===== src/rtl/hcs_scan_controller.sv =====
// hcs_scan_controller: sequences the four healthCareSystem monitor channels
// (pressure, blood, fall, temperature). For each channel it requests a sample,
// waits for the ack, lets the inputs settle, then debounces the channel's
// abnormality flag into a registered alarm bit.
// Optional build macro: FALL_LATCH_EN makes alarm[2] sticky until fallClear.
module hcs_scan_controller #(
  parameter int SETTLE_CYCLES  = 2,
  parameter int TIMEOUT_CYCLES = 16,
  parameter int ALARM_COUNT    = 3
) (
  input  logic       clk,
  input  logic       reset,
  input  logic       scanEnable,
  output logic [1:0] sensorSel,
  output logic       sensorReq,
  input  logic       sensorAck,
  input  logic       presureAbnormality,
  input  logic       bloodAbnormality,
  input  logic       fallDetected,
  input  logic       temperatureAbnormality,
  input  logic [3:0] glycemicIndex,
  input  logic       fallClear,
  output logic [3:0] alarm,
  output logic [3:0] glycemicOut,
  output logic [3:0] sensorFault,
  output logic       scanDone,
  output logic       busy
);

  typedef enum logic [2:0] {IDLE, REQ, SETTLE, CAPTURE, NEXT} stateT;

  localparam logic [3:0] SETTLE_LOAD = 4'(SETTLE_CYCLES);
  localparam logic [7:0] REQ_LAST    = 8'(TIMEOUT_CYCLES - 1);
  localparam logic [3:0] ALARM_MAX   = 4'(ALARM_COUNT);

  stateT      state, nextState;
  logic [1:0] channel;
  logic [3:0] settleCnt;
  logic [7:0] reqCnt;
  logic [3:0] debounceCnt [4];
  logic [3:0] resultBits;
  logic       curResult;
  logic       ackTimeout;

`ifndef FALL_LATCH_EN
  logic unusedFallClear;
  assign unusedFallClear = fallClear;
`endif

  assign resultBits = {temperatureAbnormality, fallDetected, bloodAbnormality, presureAbnormality};
  assign curResult  = resultBits[channel];
  assign ackTimeout = (state == REQ) && !sensorAck && (reqCnt == REQ_LAST);

  assign sensorReq = (state == REQ);
  assign sensorSel = channel;
  assign scanDone  = (state == NEXT) && (channel == 2'd3);
  assign busy      = (state != IDLE);

  // State register
  always_ff @(posedge clk) begin
    if (reset) state <= IDLE;
    else       state <= nextState;
  end

  // Next-state decode; a scan in progress always finishes before returning to IDLE
  always_comb begin
    nextState = state;
    case (state)
      IDLE:    if (scanEnable) nextState = REQ;
      REQ: begin
        if (sensorAck)       nextState = SETTLE;
        else if (ackTimeout) nextState = NEXT;
      end
      SETTLE:  if (settleCnt <= 4'd1) nextState = CAPTURE;
      CAPTURE: nextState = NEXT;
      NEXT: begin
        if ((channel == 2'd3) && !scanEnable) nextState = IDLE;
        else                                  nextState = REQ;
      end
      default: nextState = IDLE;
    endcase
  end

  // Channel pointer, settle countdown and ack-timeout counter
  always_ff @(posedge clk) begin
    if (reset) begin
      channel   <= 2'd0;
      settleCnt <= 4'd0;
      reqCnt    <= 8'd0;
    end else begin
      case (state)
        IDLE: begin
          channel <= 2'd0;
          reqCnt  <= 8'd0;
        end
        REQ: begin
          if (sensorAck) begin
            settleCnt <= SETTLE_LOAD;
            reqCnt    <= 8'd0;
          end else if (ackTimeout) begin
            reqCnt <= 8'd0;
          end else begin
            reqCnt <= reqCnt + 8'd1;
          end
        end
        SETTLE: settleCnt <= settleCnt - 4'd1;
        NEXT:   channel   <= channel + 2'd1;
        default: ;
      endcase
    end
  end

  // Fault flags, debounce counters, alarms and the glycemic capture register
  always_ff @(posedge clk) begin
    if (reset) begin
      alarm       <= 4'd0;
      sensorFault <= 4'd0;
      glycemicOut <= 4'd0;
      for (int i = 0; i < 4; i++) debounceCnt[i] <= 4'd0;
    end else begin
      if (state == REQ) begin
        if (sensorAck)       sensorFault[channel] <= 1'b0;
        else if (ackTimeout) sensorFault[channel] <= 1'b1;
      end
      if (state == CAPTURE) begin
        if (curResult) begin
          if (debounceCnt[channel] < ALARM_MAX)
            debounceCnt[channel] <= debounceCnt[channel] + 4'd1;
          if (debounceCnt[channel] >= (ALARM_MAX - 4'd1))
            alarm[channel] <= 1'b1;
        end else begin
`ifdef FALL_LATCH_EN
          if (!((channel == 2'd2) && alarm[2])) begin
            debounceCnt[channel] <= 4'd0;
            alarm[channel]       <= 1'b0;
          end
`else
          debounceCnt[channel] <= 4'd0;
          alarm[channel]       <= 1'b0;
`endif
        end
        if (channel == 2'd1) glycemicOut <= glycemicIndex;
      end
`ifdef FALL_LATCH_EN
      if (fallClear) begin
        debounceCnt[2] <= 4'd0;
        alarm[2]       <= 1'b0;
      end
`endif
    end
  end

endmodule


===== config.mk =====
export PLATFORM = ihp-sg13g2
export DESIGN_NAME = hcs_scan_controller
export DESIGN_NICKNAME = d
export VERILOG_FILES = /design/src/rtl/hcs_scan_controller.sv
export SDC_FILE = /design/constraint.sdc
export NUM_CORES = 1
export LEC_CHECK = 0
export ABC_AREA = 1
export BUFFER_PORTS_ARGS = -buffer_cell sg13g2_buf_1
export CORE_ASPECT_RATIO = 1.25
export CORE_UTILIZATION = 50
export DETAILED_ROUTE_END_ITERATION = 10
export GPL_ROUTABILITY_DRIVEN = 0
export PLACE_DENSITY = 0.73
export SLEW_MARGIN = 5
export SYNTH_ARGS = -nofsm -noshare
export SYNTH_HDL_FRONTEND = slang
export SYNTH_SLANG_ARGS = --single-unit

===== constraint.sdc =====
create_clock -name clk -period 1.3 [get_ports clk]
set_clock_uncertainty 0.15 [all_clocks]
set_input_delay 0.13 -clock clk [delete_from_list [all_inputs] [get_ports clk]]
set_output_delay 0.13 -clock clk [all_outputs]
set_load 0.05 [all_outputs]

===== ihp-sg13g2_excerpts/config.mk =====
# From ihp-sg13g2/config.mk (excerpt)
# A value set with ?= is a default, which the design's own settings replace.
export DONT_USE_CELLS += \
sg13g2_lgcp_1 \
sg13g2_sighold \
sg13g2_slgcp_1 \
sg13g2_dfrbp_2
export IO_PLACER_V ?= Metal2
export IO_PLACER_H ?= Metal3
export MIN_ROUTING_LAYER    ?= Metal2
export MAX_ROUTING_LAYER    ?= Metal5

===== ihp-sg13g2_excerpts/tech.lef =====
# From ihp-sg13g2/lef/sg13g2_tech.lef (excerpt)
LAYER Metal1
  TYPE ROUTING ;
  DIRECTION HORIZONTAL ;
  PITCH 0.42 ;
  WIDTH 0.16 ;
END Metal1
LAYER Metal2
  TYPE ROUTING ;
  DIRECTION VERTICAL ;
  PITCH 0.48 ;
  WIDTH 0.20 ;
END Metal2
LAYER Metal3
  TYPE ROUTING ;
  DIRECTION HORIZONTAL ;
  PITCH 0.42 ;
  WIDTH 0.20 ;
END Metal3
LAYER Metal4
  TYPE ROUTING ;
  DIRECTION VERTICAL ;
  PITCH 0.48 ;
  WIDTH 0.20 ;
END Metal4
LAYER Metal5
  TYPE ROUTING ;
  DIRECTION HORIZONTAL ;
  PITCH 0.42 ;
  WIDTH 0.20 ;
END Metal5
# From ihp-sg13g2/lef/sg13g2_stdcell.lef (excerpt)
SITE CoreSite
  CLASS CORE ;
  SIZE 0.48 BY 3.78 ;
END CoreSite

===== ihp-sg13g2_excerpts/setRC.tcl =====
# From ihp-sg13g2/setRC.tcl (excerpt)
# kohm/um and pF/um, for estimates until the routed wires are extracted.
set_layer_rc -layer Metal2 -resistance 2.53519E-03 -capacitance 1.69121E-04
set_layer_rc -layer Metal3 -resistance 1.54329E-03 -capacitance 1.82832E-04
set_layer_rc -layer Metal4 -resistance 6.31424E-04 -capacitance 1.66454E-04
set_layer_rc -layer Metal5 -resistance 6.84051E-04 -capacitance 8.57431E-05
set_wire_rc -signal -resistance 2.07259E-03 -capacitance 1.73072E-04
set_wire_rc -clock -resistance 2.48603E-03 -capacitance 1.44812E-04

===== ihp-sg13g2_excerpts/cells.lib =====
/* An excerpt, not the whole library; the values are those that the flow read. Cells: for some kinds
   of gate, the type with the most instances after synthesis of run 1. It also covers part of the
   worst setup path after synthesis of run 1. Delay tables are given for some arcs of that path, cut
   to the rows and columns near its slews and loads. Of an arc's conditions, only those that set its
   delay on the path are kept. Everything else is left out. */
/* ihp-sg13g2/lib/sg13g2_stdcell_typ_1p20V_25C.lib */
library (sg13g2_stdcell_typ_1p20V_25C) {
  delay_model : table_lookup;
  capacitive_load_unit (1,pf);
  leakage_power_unit : "1pW";
  time_unit : "1ns";
  voltage_unit : "1V";
  input_threshold_pct_fall : 50;
  input_threshold_pct_rise : 50;
  nom_temperature : 25;
  nom_voltage : 1.2;
  output_threshold_pct_fall : 50;
  output_threshold_pct_rise : 50;
  slew_lower_threshold_pct_fall : 20;
  slew_lower_threshold_pct_rise : 20;
  slew_upper_threshold_pct_fall : 80;
  slew_upper_threshold_pct_rise : 80;
  operating_conditions (sg13g2_stdcell_typ_1p20V_25C) {
    process : 1;
    temperature : 25;
    voltage : 1.2;
  }
  lu_table_template (TIMING_DELAY_7x7ds1) {
    variable_1 : input_net_transition;
    variable_2 : total_output_net_capacitance;
  }
  cell (sg13g2_a22oi_1) {
    area : 10.8486;
    pin (Y) {
      direction : "output";
      function : "!((A1*A2)+(B1*B2))";
      timing () {
        related_pin : "A1";
        timing_sense : negative_unate;
        timing_type : combinational;
        when : "(A2 * B1)";
        cell_fall (TIMING_DELAY_7x7ds1) {
          index_1 ("0.0966, 0.174, 0.3294");
          index_2 ("0.001, 0.0234");
          values ( \
            "0.0760862, 0.181709", \
            "0.0964667, 0.219119", \
            "0.125164, 0.278817" \
          );
        }
      }
    }
    pin (A1) {
      direction : "input";
      capacitance : 0.00310361;
    }
    pin (A2) {
      direction : "input";
      capacitance : 0.00309569;
    }
    pin (B1) {
      direction : "input";
      capacitance : 0.00303787;
    }
    pin (B2) {
      direction : "input";
      capacitance : 0.00301539;
    }
  }
  cell (sg13g2_dfrbpq_1) {
    area : 48.9888;
    cell_leakage_power : 510.516;
    pin (Q) {
      direction : "output";
      function : "IQ";
      timing () {
        related_pin : "CLK";
        timing_sense : non_unate;
        timing_type : rising_edge;
        cell_rise (TIMING_DELAY_7x7ds1) {
          index_1 ("0.0186, 0.0966, 0.174");
          index_2 ("0.0648, 0.108");
          values ( \
            "0.336742, 0.456284", \
            "0.374646, 0.494267", \
            "0.400172, 0.519756" \
          );
        }
      }
    }
    pin (CLK) {
      direction : "input";
      capacitance : 0.00276968;
    }
    pin (D) {
      direction : "input";
      capacitance : 0.00141962;
    }
    pin (RESET_B) {
      direction : "input";
      capacitance : 0.00508666;
    }
    ff (IQ,IQN) {
      clear : "RESET_B'";
      clocked_on : "CLK";
      next_state : "D";
    }
  }
  cell (sg13g2_inv_1) {
    area : 5.4432;
    cell_leakage_power : 63.0032;
    pin (Y) {
      direction : "output";
      function : "!(A)";
      timing () {
        related_pin : "A";
        timing_sense : negative_unate;
        timing_type : combinational;
        cell_fall (TIMING_DELAY_7x7ds1) {
          index_1 ("0.174, 0.3294");
          index_2 ("0.001, 0.0234");
          values ( \
            "0.0504068, 0.151895", \
            "0.0639681, 0.20284" \
          );
        }
      }
    }
    pin (A) {
      direction : "input";
      capacitance : 0.00286745;
    }
  }
  cell (sg13g2_nand2_1) {
    area : 7.2576;
    cell_leakage_power : 81.2456;
    pin (Y) {
      direction : "output";
      function : "!(A*B)";
      timing () {
        related_pin : "B";
        timing_sense : negative_unate;
        timing_type : combinational;
        cell_fall (TIMING_DELAY_7x7ds1) {
          index_1 ("0.0186, 0.0966");
          index_2 ("0.001, 0.0234");
          values ( \
            "0.0350609, 0.128175", \
            "0.0596944, 0.16506" \
          );
        }
      }
    }
    pin (A) {
      direction : "input";
      capacitance : 0.00288593;
    }
    pin (B) {
      direction : "input";
      capacitance : 0.00297812;
    }
  }
  cell (sg13g2_nor2_1) {
    area : 7.2576;
    cell_leakage_power : 82.9235;
    pin (Y) {
      direction : "output";
      function : "!(A+B)";
    }
    pin (A) {
      direction : "input";
      capacitance : 0.00304068;
    }
    pin (B) {
      direction : "input";
      capacitance : 0.00291906;
    }
  }
  cell (sg13g2_nor2_2) {
    area : 10.8864;
    pin (Y) {
      direction : "output";
      function : "!(A+B)";
      timing () {
        related_pin : "B";
        timing_sense : negative_unate;
        timing_type : combinational;
        cell_rise (TIMING_DELAY_7x7ds1) {
          index_1 ("0.0186, 0.0966");
          index_2 ("0.001, 0.0234, 0.039");
          values ( \
            "0.0310609, 0.0993172, 0.144975", \
            "0.0515849, 0.133242, 0.179925" \
          );
        }
      }
    }
    pin (A) {
      direction : "input";
      capacitance : 0.00580332;
    }
    pin (B) {
      direction : "input";
      capacitance : 0.00560432;
    }
  }
}

# Word-level counts from Yosys, hierarchy flattened
# Memories as Yosys holds them, arrays and structs flattened. A register that Yosys moved wholly into a read port is not among the register bits.
# Cells that the tools add are included.
[classes]
n_eq_ne = 12
bitwise_logic = 6
n_mux = 37
reduce_logical = 19
n_addsub = 4
magnitude_cmp = 5
[ops]
columns = ["operator", "n"]
rows = [
  ["4-bit 2-to-1 mux", 7],
  ["8-bit 2-to-1 mux", 2],
  ["8-bit case mux with 2 select lines", 1],
  ["1-bit 2-to-1 mux", 15],
  ["3-bit case mux with 5 select lines", 1],
  ["3-bit 2-to-1 mux", 4],
  ["8-bit by 1-bit adder with 8-bit output, second input constant", 1],
  ["4-bit bitwise AND", 2],
  ["8-bit by 4-bit == test with 1-bit output, second input constant", 1],
  ["4-bit bitwise OR", 2],
  ["4-bit case mux with 2 select lines", 1],
  ["2-bit AND reduction", 4],
  ["2-bit nonzero test", 4],
  ["3-bit by 2-bit == test with 1-bit output, second input constant", 2],
  ["2-bit 2-to-1 mux", 3],
  ["1-bit logical AND", 5],
  ["4-bit by 1-bit adder with 4-bit output, second input constant", 1],
  ["4-bit by 2-bit >= comparator with 1-bit output, second input constant", 1],
  ["4-bit by 1-bit less-or-equal comparator with 1-bit output, second input constant", 1],
  ["4-bit by 2-bit less-than comparator with 1-bit output, second input constant", 1],
  ["2-bit by 1-bit inequality test with 1-bit output, second input constant", 2],
  ["2-bit inequality test, second input constant", 2],
  ["4-bit inverter", 1],
  ["2-bit case mux with 2 select lines", 1],
  ["other kinds (17)", 18],
]
[word_totals]
n_memories = 1
inputBits = 13
output_inout_bits = 17
ram_bits = 16
ff_bits = 29
[mem_list]
columns = ["memory", "words", "width", "rd", "rd_clocked_by_memory_dff", "write_ports", "line_no", "source"]
rows = [
  ["debounceCnt", 4, 4, 1, 1, 4, "40", "logic [3:0] debounceCnt [4];"],
]

# Logic depth before layout (Yosys ltp)
# Gate-level depths: netlist of run 1.
[logic_depth]
depth_word = 9
ltp_mapped = 11
ltp_nobuf = 11

# Worst setup path before layout of run 1
# No wires, ideal clock.
[synth_timing]
path_kind = "register to register"
startpoint = "reg channel[1], in the netlist sensorSel[1]"
endpoint = "mem debounceCnt[1][0]"
setup_ns = 0.117
setup_slack_ns = 0.000
path_stages_with_launch = 9
required_time_ns = 1.033
t_arrival_ns = 1.033
cell_sequence = "dfrbpq_1 > inv_1 > nor2_2 > a22oi_1 > nand2_1 > nand2_1 > nor2_2 > nand2b_1 > nand2_1"
[synth_lines]
columns = ["element", "line_no", "source"]
rows = [
  ["from (decl)", "37", "logic [1:0] channel;"],
  ["from (signal assigned)", "107", "NEXT: channel <= channel + 2'd1;"],
  ["to (decl)", "40", ""],
]

# Cells and area after synthesis of run 1, for the excerpt's cell types
[synth_cell_usage]
columns = ["lib_cell", "n", "area_um2"]
rows = [
  ["nand2_1", 47, 341.1],
  ["dfrbpq_1", 39, 1910.6],
  ["nor2_1", 31, 225.0],
  ["inv_1", 28, 152.4],
  ["nor2_2", 7, 76.2],
  ["a22oi_1", 2, 21.7],
  ["other types (19)", 107, 1043.3],
  ["total", 261, 3770.2],
]

# Worst setup path after synthesis of run 1, arc by arc
# No wires, ideal clock.
[synth_path_start]
path_kind = "register to register"
launch_clock_arrival_ns = 0.0000
[synth_arcs]
columns = ["lib_cell", "pins", "edge_in_out", "in_slew_ns", "load_cap_pF", "cell_delay_ns"]
rows = [
  ["dfrbpq_1", "CLK to Q", "rise to rise", 0.0000, 0.0679, 0.3362],
  ["inv_1", "A to Y", "rise to fall", 0.2814, 0.0083, 0.1013],
  ["nor2_2", "B to Y", "fall to rise", 0.0758, 0.0244, 0.1272],
  ["a22oi_1", "A1 to Y", "rise to fall", 0.1376, 0.0057, 0.1109],
  ["nand2_1", "A to Y", "fall to rise", 0.0784, 0.0118, 0.0777],
  ["nand2_1", "B to Y", "rise to fall", 0.0672, 0.0110, 0.0953],
  ["nor2_2", "B to Y", "fall to rise", 0.0769, 0.0125, 0.0867],
  ["nand2b_1", "B to Y", "rise to fall", 0.0776, 0.0029, 0.0641],
  ["nand2_1", "B to Y", "fall to rise", 0.0377, 0.0014, 0.0340],
]
[synth_path_end]
t_arrival_ns = 1.0334
required_time_ns = 1.0331
setup_slack_ns = -0.0002

==> results.cfg, run 1 <==
[pwr]
peakVddDrop_v = 0.00842
p_int_mw = 2.04
powerDensity_nw_per_um2 = 539
switching_share_pct = 17.8
clkPwrFrac_pct = 23.6
combPwrFrac_pct = 8.7
power_frac_seq_pct = 67.7
leakagePower_nw = 187
switchingPower_mw = 0.442

[place]
port_buffers = 28
dpl.hpwl_um = 4830
post-place-ws_ns = 0.0702
dp_cells = 333

[global_route]
antenna_found_initial = 0
grt_max_degree = 9
grt_usage_pct = 6.14
overflow = 0
grt_pass1_wl_um = 10200
grt_pass1_vias = 1785

[critical_path]
cp_max_fo = 8
start_kind = input pin
crit_type = in -> reg
crit_path_cell_trace = dlygate4sd3_1, buf_1, buf_1, buf_1, nor3_1, nor2b_1
critPathRequiredTime_ns = 1.25
critical_path.max_stage_delay_ns = 0.35
cp_common_cell = buf_1
slowest_stage = dlygate4sd3_1
arrival_ns = 1.17
cp-end-kind = flip-flop

[route]
viasPerCell = 5.04
wl_metal4_um = 111
drc_errors = 0
wl_metal2_um = 3630
drt_wl_total_um = 6170
avgRoutedWirePerCell_um = 17.3
drtAntennaViolNets = 0
via_count = 1793
routed-wl-metal3_um = 2430
dr.first_iter.drc_count = 87
drt-pass1-iter-count = 4

[clock_network]
clockBufferDepth = 2
tritoncts.num_buffers = 9
cts_sinks = 39
path_clk_slew_ns = 0.04
clockRootBuffer = buf_4
cts_tree = done
clk_latency_ns = 0.22
h-tree-depth = 3

[status]
status = complete, no violations

[sta]
drv_fanout = 0
hold_viol = 0
finalCritPeriodShare_pct = 93.3
worst_slack_ns = 0.0866
max_freq_mhz = 824
relSlewSlack_pct = 90.7
period_minus_slack_ns = 1.21
slew_viol_final = 0
rsz0062_at_grt = yes
tightest_slew_ns = 0.232
setup_viol = 0

[final_layout]
drive_above_1_share_pct = 12.4
areaGrowthSynthToFinish_pct = 22.2
fin_nets = 364
finalNonFillerCells = 356
num_antenna_cells = 0

[synth]
synth.most_common_cell = nand2_1
yosys.cell_types.count = 25
postSynthCellCount = 261
syn_avg_cell_area_um2 = 14.4
synth_top_area_share_pct = 50.7
ys_ff_latch = 39
yosysSeqAreaShare_pct = 50.7
synth.area.top_cells = dfrbpq_1 51%, nand2_1 9.0%, nor2_1 6.0%
yosys_warnings = 1
synth_top_area_cell = dfrbpq_1
synthTopCellsByCount = 47 x nand2_1, 39 x dfrbpq_1, 31 x nor2_1
synth_area_um2 = 3770
synth-main-ff-cell = dfrbpq_1

[die]
initial_utilization_pct = 51.6
chipHeight_um = 132
row_count = 25
die_w_um = 113
ioPinCount = 30
nWellTaps = 0
fp.dieArea_um2 = 14900
core_area_um2 = 7300

[hold_path]
holdCritPathClass = in -> reg

[run]
drv_cap = 0
[flip-flops by register name (all words and copies together), names as in the netlist, named ones only]
register	count
state	3
settleCnt	4
glycemicOut	4
alarm	4
debounceCnt	8
sensorSel	2
reqCnt	8
sensorFault	4
[per-stage QoR]
stage	hold slack (ns)	power (mW)	setup TNS, ns	utilization (%)	instance area, µm²
global placement	0.125	1.89	0	58.4	4260
finish	0.0216	2.48	0	63.1	4610
global route	0.0138	2.58	-0.0287	63.1	4610
CTS	0.00944	2.49	0	62.2	4550
detailed placement	0.131	1.89	0	58.4	4260
floorplan	0.0795	1.85	0	-	4050
[cell families (layout without fill, tap and decap cells)]
family / count (synthesis) / after routing / synth area share, %
AOI/OAI and AO/OA: 37 / 37 / 9.14
xor gates and xnor gates: 1 / 1 / 0.385
buffers and inverters: 35 / 92 / 6.35
DFF: 39 / 39 / 50.7
other: 1 / 39 / 0.192
and+or+nand+nor: 148 / 148 / 33.3
[cell type report]
cell class                 instances  area [µm²]
timing repair buffer              45         390
inverter                          31         181
tie                               39         283
sequential                        39        1920
clock inverter                     1        5.44
fill                             398        2690
multi-input combinational        186        1660
clock buffer                      15         174
[placed cells by master (no fill, tap or decap), types with 12 or more instances in the layout]
cell type,n
nor2_2,12
nand3_1,14
buf_1,44
nand2_1,45
dfrbpq_1,35
inv_1,29
tiehi,39
nor3_1,13
nor2_1,26
a21oi_1,23
[power groups by stage]
stage	clock, mW	sequential, mW	combinational [mW]
after floorplan	0	1.70	0.145
after global placement	0	1.70	0.194
after detailed placement	0	1.70	0.196
after CTS	0.605	1.68	0.206
after global routing	0.656	1.68	0.242
final	0.586	1.68	0.216
[timing repair]
item | 4_1_cts | 5_1_grt
gates resized for setup | 4 | 12
setup endpoints to repair | 1 | 19
setup buffers | 0 | 2
endpoints found under the hold margin | 6 | 0
pin swaps | 0 | 3
hold buffers | 5 | 0
[routing by layer]
metal	up-vias	share of wire [%]	global-route usage (%)
Metal1	1018	-	-
Metal2	751	59	16.5
Metal3	24	39	8.86
Metal4	0	1.8	0
Metal5	-	0	0
[worst max-delay path, delay by kind of cell]
family        cells  cell delay, ns
buf+inv           4            0.78
simple gates      2            0.25
[path summary, 6_finish.rpt]
| check | startpoint | endpoint | slack, ns | depth (start not counted) |
|---|---|---|---|---|
| worst min-delay path | presureAbnormality | alarm[0] | 0.02 | 5 |
| worst max-delay path | reset | state[0] | 0.09 | 6 |
| worst max register to register | flip-flop | debounceCnt[0][0] | 0.10 | 11 |
| worst min register to register | alarm[3] | alarm[3] | 0.14 | 2 |
(Power assumes the default switching activity.)
==> run 2, diff against run 1 <==
--- a/config.mk
+++ b/config.mk
@@ -8,6 +8,7 @@
 export ABC_AREA = 1
 export BUFFER_PORTS_ARGS = -buffer_cell sg13g2_buf_1
 export CORE_ASPECT_RATIO = 1.25
+export CORE_MARGIN = 25
 export CORE_UTILIZATION = 50
 export DETAILED_ROUTE_END_ITERATION = 10
 export GPL_ROUTABILITY_DRIVEN = 0
==> run 2 against run 1 <==
Against the previous run:
- clock-buffer cell count unchanged
- first-iteration DRC count up 13%
- maximum frequency up 0.81%
- critical endpoint is now debounceCnt[0][1]
- total power up 0.21%
==> results.cfg, run 2 (synthesized netlist as in run 1, its figures left out) <==
[status]
status = complete, no violations

[pwr]
peakVddDrop_v = 0.00565
switchingPower_mw = 0.442
power_frac_seq_pct = 67.5
combPwrFrac_pct = 8.9
clkPwrFrac_pct = 23.5
powerDensity_nw_per_um2 = 536
p_int_mw = 2.05
leakagePower_nw = 176
switching_share_pct = 17.8

[critical_path]
critPathRequiredTime_ns = 1.26
r2r-start = sensorSel[1]
cp_max_fo = 6
start_kind = flip-flop
crit_path_cell_trace = inv_1, nand2_1, o21ai_1, inv_1, nand2_1, nand2_1, nor2b_2, nand2b_1, nand2_1
cp-end-kind = flip-flop
reg2regPathDepth = 9
critical_path.max_stage_delay_ns = 0.21
arrival_ns = 1.16
crit_type = reg -> reg
slowest_stage = dfrbpq_2
r2r_setup_slack_ns = 0.1
cp_common_cell = nand2_1
worst_r2r_endpoint = debounceCnt[0][1]

[place]
post-place-ws_ns = 0.0711
dp_cells = 334
dpl.hpwl_um = 5100
port_buffers = 28

[route]
avgRoutedWirePerCell_um = 17.9
dr.first_iter.drc_count = 98
viasPerCell = 4.96
drt-pass1-iter-count = 4
drtAntennaViolNets = 0
via_count = 1792
drt_wl_total_um = 6450
drc_errors = 0

[clock_network]
clockBufferDepth = 2
h-tree-depth = 3
clk_latency_ns = 0.23
tritoncts.num_buffers = 9
clockRootBuffer = buf_4
cts_tree = done
cts_sinks = 39
path_clk_slew_ns = 0.04

[global_route]
grt_max_degree = 9
grt_pass1_wl_um = 10600
grt_pass1_vias = 1793
grt_usage_pct = 5.14
overflow = 0
antenna_found_initial = 0

[final_layout]
nFillCells = 419
multiInputGateArea_um2 = 1620
num_antenna_cells = 0
drive_above_1_share_pct = 11.1
largestRegisters = debounceCnt (8), reqCnt (8)
finalNonFillerCells = 361
areaGrowthSynthToFinish_pct = 23.0
fin_nets = 369
final_cell_mix = 47 x nand2_1, 47 x buf_1, 39 x tiehi, 34 x dfrbpq_1, 29 x nor2_1
regArea_um2 = 1920

[die]
core_area_um2 = 7260
chipHeight_um = 147
fp.dieArea_um2 = 18800
die_w_um = 128
initial_utilization_pct = 51.9
nWellTaps = 0
row_count = 25
ioPinCount = 30

[sta]
hold_viol = 0
slew_viol_final = 0
relSlewSlack_pct = 90.5
finalSetupTns_ns = 0
tightest_slew_ns = 0.239
rsz0062_at_grt = no
period_minus_slack_ns = 1.20
setup_viol = 0
max_freq_mhz = 831
worst_slack_ns = 0.0964
drv_fanout = 0
finalCritPeriodShare_pct = 92.6

[hold_path]
worstHoldPathCells = 5
hp-start = presureAbnormality
holdCritPathClass = in -> reg
holdPathEnd = alarm[0]

[run]
drv_cap = 0
-- run 2: cell count changes in the layout (fill, tap and decap cells not counted), sizes merged --
cell,change
buf,+4
dlygate4sd3,+1
-- run 2: metal layers --
metal   routed length [µm]  vias up  track usage [%]
Metal2                3860      744             14.3
Metal1                   -     1026                -
Metal3                2470       22             7.06
Metal4                 120        0                0
Metal5                   0        -                0
-- run 2: cell type report --
class | count | share of cell area [%]
Sequential cell | 39 | 41.4
Timing Repair Buffer | 50 | 9.74
Clock inverter | 1 | 0.117
Multi-Input combinational cell | 186 | 34.9
Tie cell | 39 | 6.10
Clock buffer | 15 | 3.76
Inverter | 31 | 3.95
-- run 2: stage by stage --
stage                     total power [mW]  utilization, %  cell area [µm²]  hold slack [ns]
final                                 2.49            63.9             4640           0.0263
after global placement                1.89            59.1             4290            0.125
after floorplan                       1.85               -             4050           0.0795
after detailed placement              1.90            59.1             4290            0.128
after global routing                  2.59            63.9             4640           0.0215
after CTS                             2.50            63.1             4580           0.0114
-- run 2: worst max-delay path, delay by kind of cell, from the launching register on --
family	cells	cell delay, ns
DFF	1	0.21
and+or+nand+nor	6	0.51
AOI/OAI and AO/OA	1	0.10
buffers and inverters	2	0.12
-- run 2: how the worst max path moves through the flow --
stage / depth (start not counted) / end / start
after floorplan: 8 / debounceCnt[2][0] / sensorSel[0]
after global placement: 8 / debounceCnt[0][0] / sensorSel[0]
after detailed placement: 9 / sensorFault[3] / state[2]
after CTS: 6 / scanDone / state[1]
after global routing: 9 / debounceCnt[2][0] / sensorSel[1]
final: 9 / debounceCnt[0][1] / sensorSel[1]
-- run 2: timing repair --
item | CTS | global route
setup endpoints to repair | 1 | 18
setup buffers | 0 | 5
hold buffers | 6 | 0
pin swaps | 0 | 2
hold endpoints to repair | 7 | 0
gates resized for setup | 3 | 8
-- run 2: power by group through the flow --
stage / clock network (mW) / logic, mW / registers [mW]
6_report: 0.586 / 0.222 / 1.68
3_5_place_dp: 0 / 0.201 / 1.70
5_1_grt: 0.659 / 0.249 / 1.68
3_3_place_gp: 0 / 0.197 / 1.70
2_1_floorplan: 0 / 0.145 / 1.70
4_1_cts: 0.611 / 0.212 / 1.68
==> run 3, diff against run 2 <==
--- a/config.mk
+++ b/config.mk
@@ -12,7 +12,7 @@
 export CORE_UTILIZATION = 50
 export DETAILED_ROUTE_END_ITERATION = 10
 export GPL_ROUTABILITY_DRIVEN = 0
-export PLACE_DENSITY = 0.73
+export PLACE_DENSITY = 0.76
 export SLEW_MARGIN = 5
 export SYNTH_ARGS = -nofsm -noshare
 export SYNTH_HDL_FRONTEND = slang
==> run 3 against run 2 <==
Against the previous run:
- hold slack hardly changed
- total power hardly changed
- register-to-register slack hardly changed
- maximum frequency is 1.4% lower
- via count is 3.0% higher
- routed wire length is 4.2% higher
- largest power group unchanged
==> results.cfg, run 3 (synthesized netlist as in run 1, its figures left out) <==
[pwr]
switchingPower_mw = 0.444
switching_share_pct = 17.9
power_mw = 2.49
peakVddDrop_v = 0.00577
clkPwrFrac_pct = 23.5
power_frac_seq_pct = 67.6
leakagePower_nw = 181
powerDensity_nw_per_um2 = 534
p_int_mw = 2.04
combPwrFrac_pct = 8.9

[route]
drt-pass1-iter-count = 4
drt_wl_total_um = 6720
avgRoutedWirePerCell_um = 18.6
drc_errors = 0
viasPerCell = 5.11
via_count = 1846
dr.first_iter.drc_count = 137
drtAntennaViolNets = 0

[final_layout]
nFillCells = 396
regArea_um2 = 1920
areaGrowthSynthToFinish_pct = 23.5
final_cell_mix = 47 x buf_1, 44 x nand2_1, 39 x tiehi, 34 x dfrbpq_1, 29 x nor2_1
num_antenna_cells = 0
fin_nets = 369
largestRegisters = debounceCnt (8), reqCnt (8)
final_common_cell = buf_1
multiInputGateArea_um2 = 1650
drive_above_1_share_pct = 12.5

[hold_path]
worstHoldPathCells = 5
holdCritPathClass = in -> reg

[global_route]
antenna_found_initial = 0
grt_pass1_wl_um = 10800
grt_usage_pct = 5.23
grt_max_degree = 9
overflow = 0
grt_pass1_vias = 1806

[sta]
relSlewSlack_pct = 90.3
finalSetupTns_ns = 0
max_freq_mhz = 819
drv_fanout = 0
hold_viol = 0
slew_viol_final = 0
finalCritPeriodShare_pct = 93.9
tightest_slew_ns = 0.244
period_minus_slack_ns = 1.22
setup_viol = 0

[critical_path]
cp_common_cell = nor2_2
cp-end-kind = output port
crit_path_cell_trace = nor2_2, inv_1, nor2_1, inv_2, nor2_2, buf_8
crit_type = reg -> out
critPathRequiredTime_ns = 1.02
arrival_ns = 0.94
slowest_stage = dfrbpq_2
cp_max_fo = 4
start_kind = flip-flop
reg2regPathDepth = 7
critical_path.max_stage_delay_ns = 0.21

[die]
initial_utilization_pct = 51.9
ioPinCount = 30
row_count = 25
chipHeight_um = 147
fp.dieArea_um2 = 18800
core_area_um2 = 7260
die_w_um = 128
nWellTaps = 0

[clock_network]
clk_latency_ns = 0.23
cts_sinks = 39
clockBufferDepth = 2
cts_tree = done
h-tree-depth = 3
clockRootBuffer = buf_4
path_clk_slew_ns = 0.04
tritoncts.num_buffers = 9

[run]
drv_cap = 0

[place]
dpl.hpwl_um = 5120
port_buffers = 28

[status]
status = complete, no violations
run 3: cell types whose count changed in the layout (fill, tap and decap cells not counted):
cell     previous run  this run
buf_4               9        10
buf_8               2         1
nand2_1            47        44
nand2_2             7        10
nor3_1             14        13
nor3_2              1         2
nor4_1              3         2
nor4_2              0         1
run 3: area by class of cell:
type                       instances  share of cell area [%]
sequential                        39                    41.2
multi-input combinational        186                    35.4
timing repair buffer              50                    9.51
inverter                          31                    3.93
tie                               39                    6.08
clock inverter                     1                   0.117
clock buffer                      15                    3.74
run 3: metrics by stage:
stage	hold slack, ns	area [µm²]	utilization (%)	instances	setup WS, ns
final	0.0259	4660	64.2	361	0.0790
after global routing	0.0251	4660	64.2	361	-0.00566
after CTS	0.00847	4580	63.1	358	0.00341
after detailed placement	0.131	4290	59.1	336	0.0890
after global placement	0.124	4290	59.1	336	0.109
after floorplan	0.0795	4050	-	299	0.0165
run 3: worst max-delay path, delay by kind of cell, from the launching register on:
| family | cells | cell delay, ns |
|---|---|---|
| AND/OR/NAND/NOR | 3 | 0.27 |
| flip-flops | 1 | 0.21 |
| buffers and inverters | 3 | 0.23 |
run 3: layer usage:
layer	global-route usage, %	vias to the layer above	wire (µm)
Metal5	0	-	0
Metal3	7.54	24	2610
Metal2	14.1	797	3990
Metal1	-	1025	-
Metal4	0	0	129
run 3: final timing paths:
check	startpoint	endpoint	slack [ns]
worst max-delay path	state[1]	scanDone	0.08
worst min-delay path	temperatureAbnormality	alarm[3]	0.03
worst max register to register	state[1]	sensorFault[2]	0.10
worst min register to register	alarm[3]	alarm[3]	0.14
run 3: power groups by stage:
stage	Clock (mW)	Combinational [mW]	Sequential, mW
after floorplan	0	0.145	1.70
after global placement	0	0.196	1.70
after detailed placement	0	0.199	1.70
after CTS	0.599	0.212	1.68
after global routing	0.653	0.249	1.68
final	0.584	0.223	1.68
run 3: timing repair:
item,in CTS,in global routing
setup buffers,0,3
hold buffers,6,0
hold endpoints to repair,5,0
gates resized for setup,3,14
pin swaps,0,5
endpoints found under the setup margin,1,19
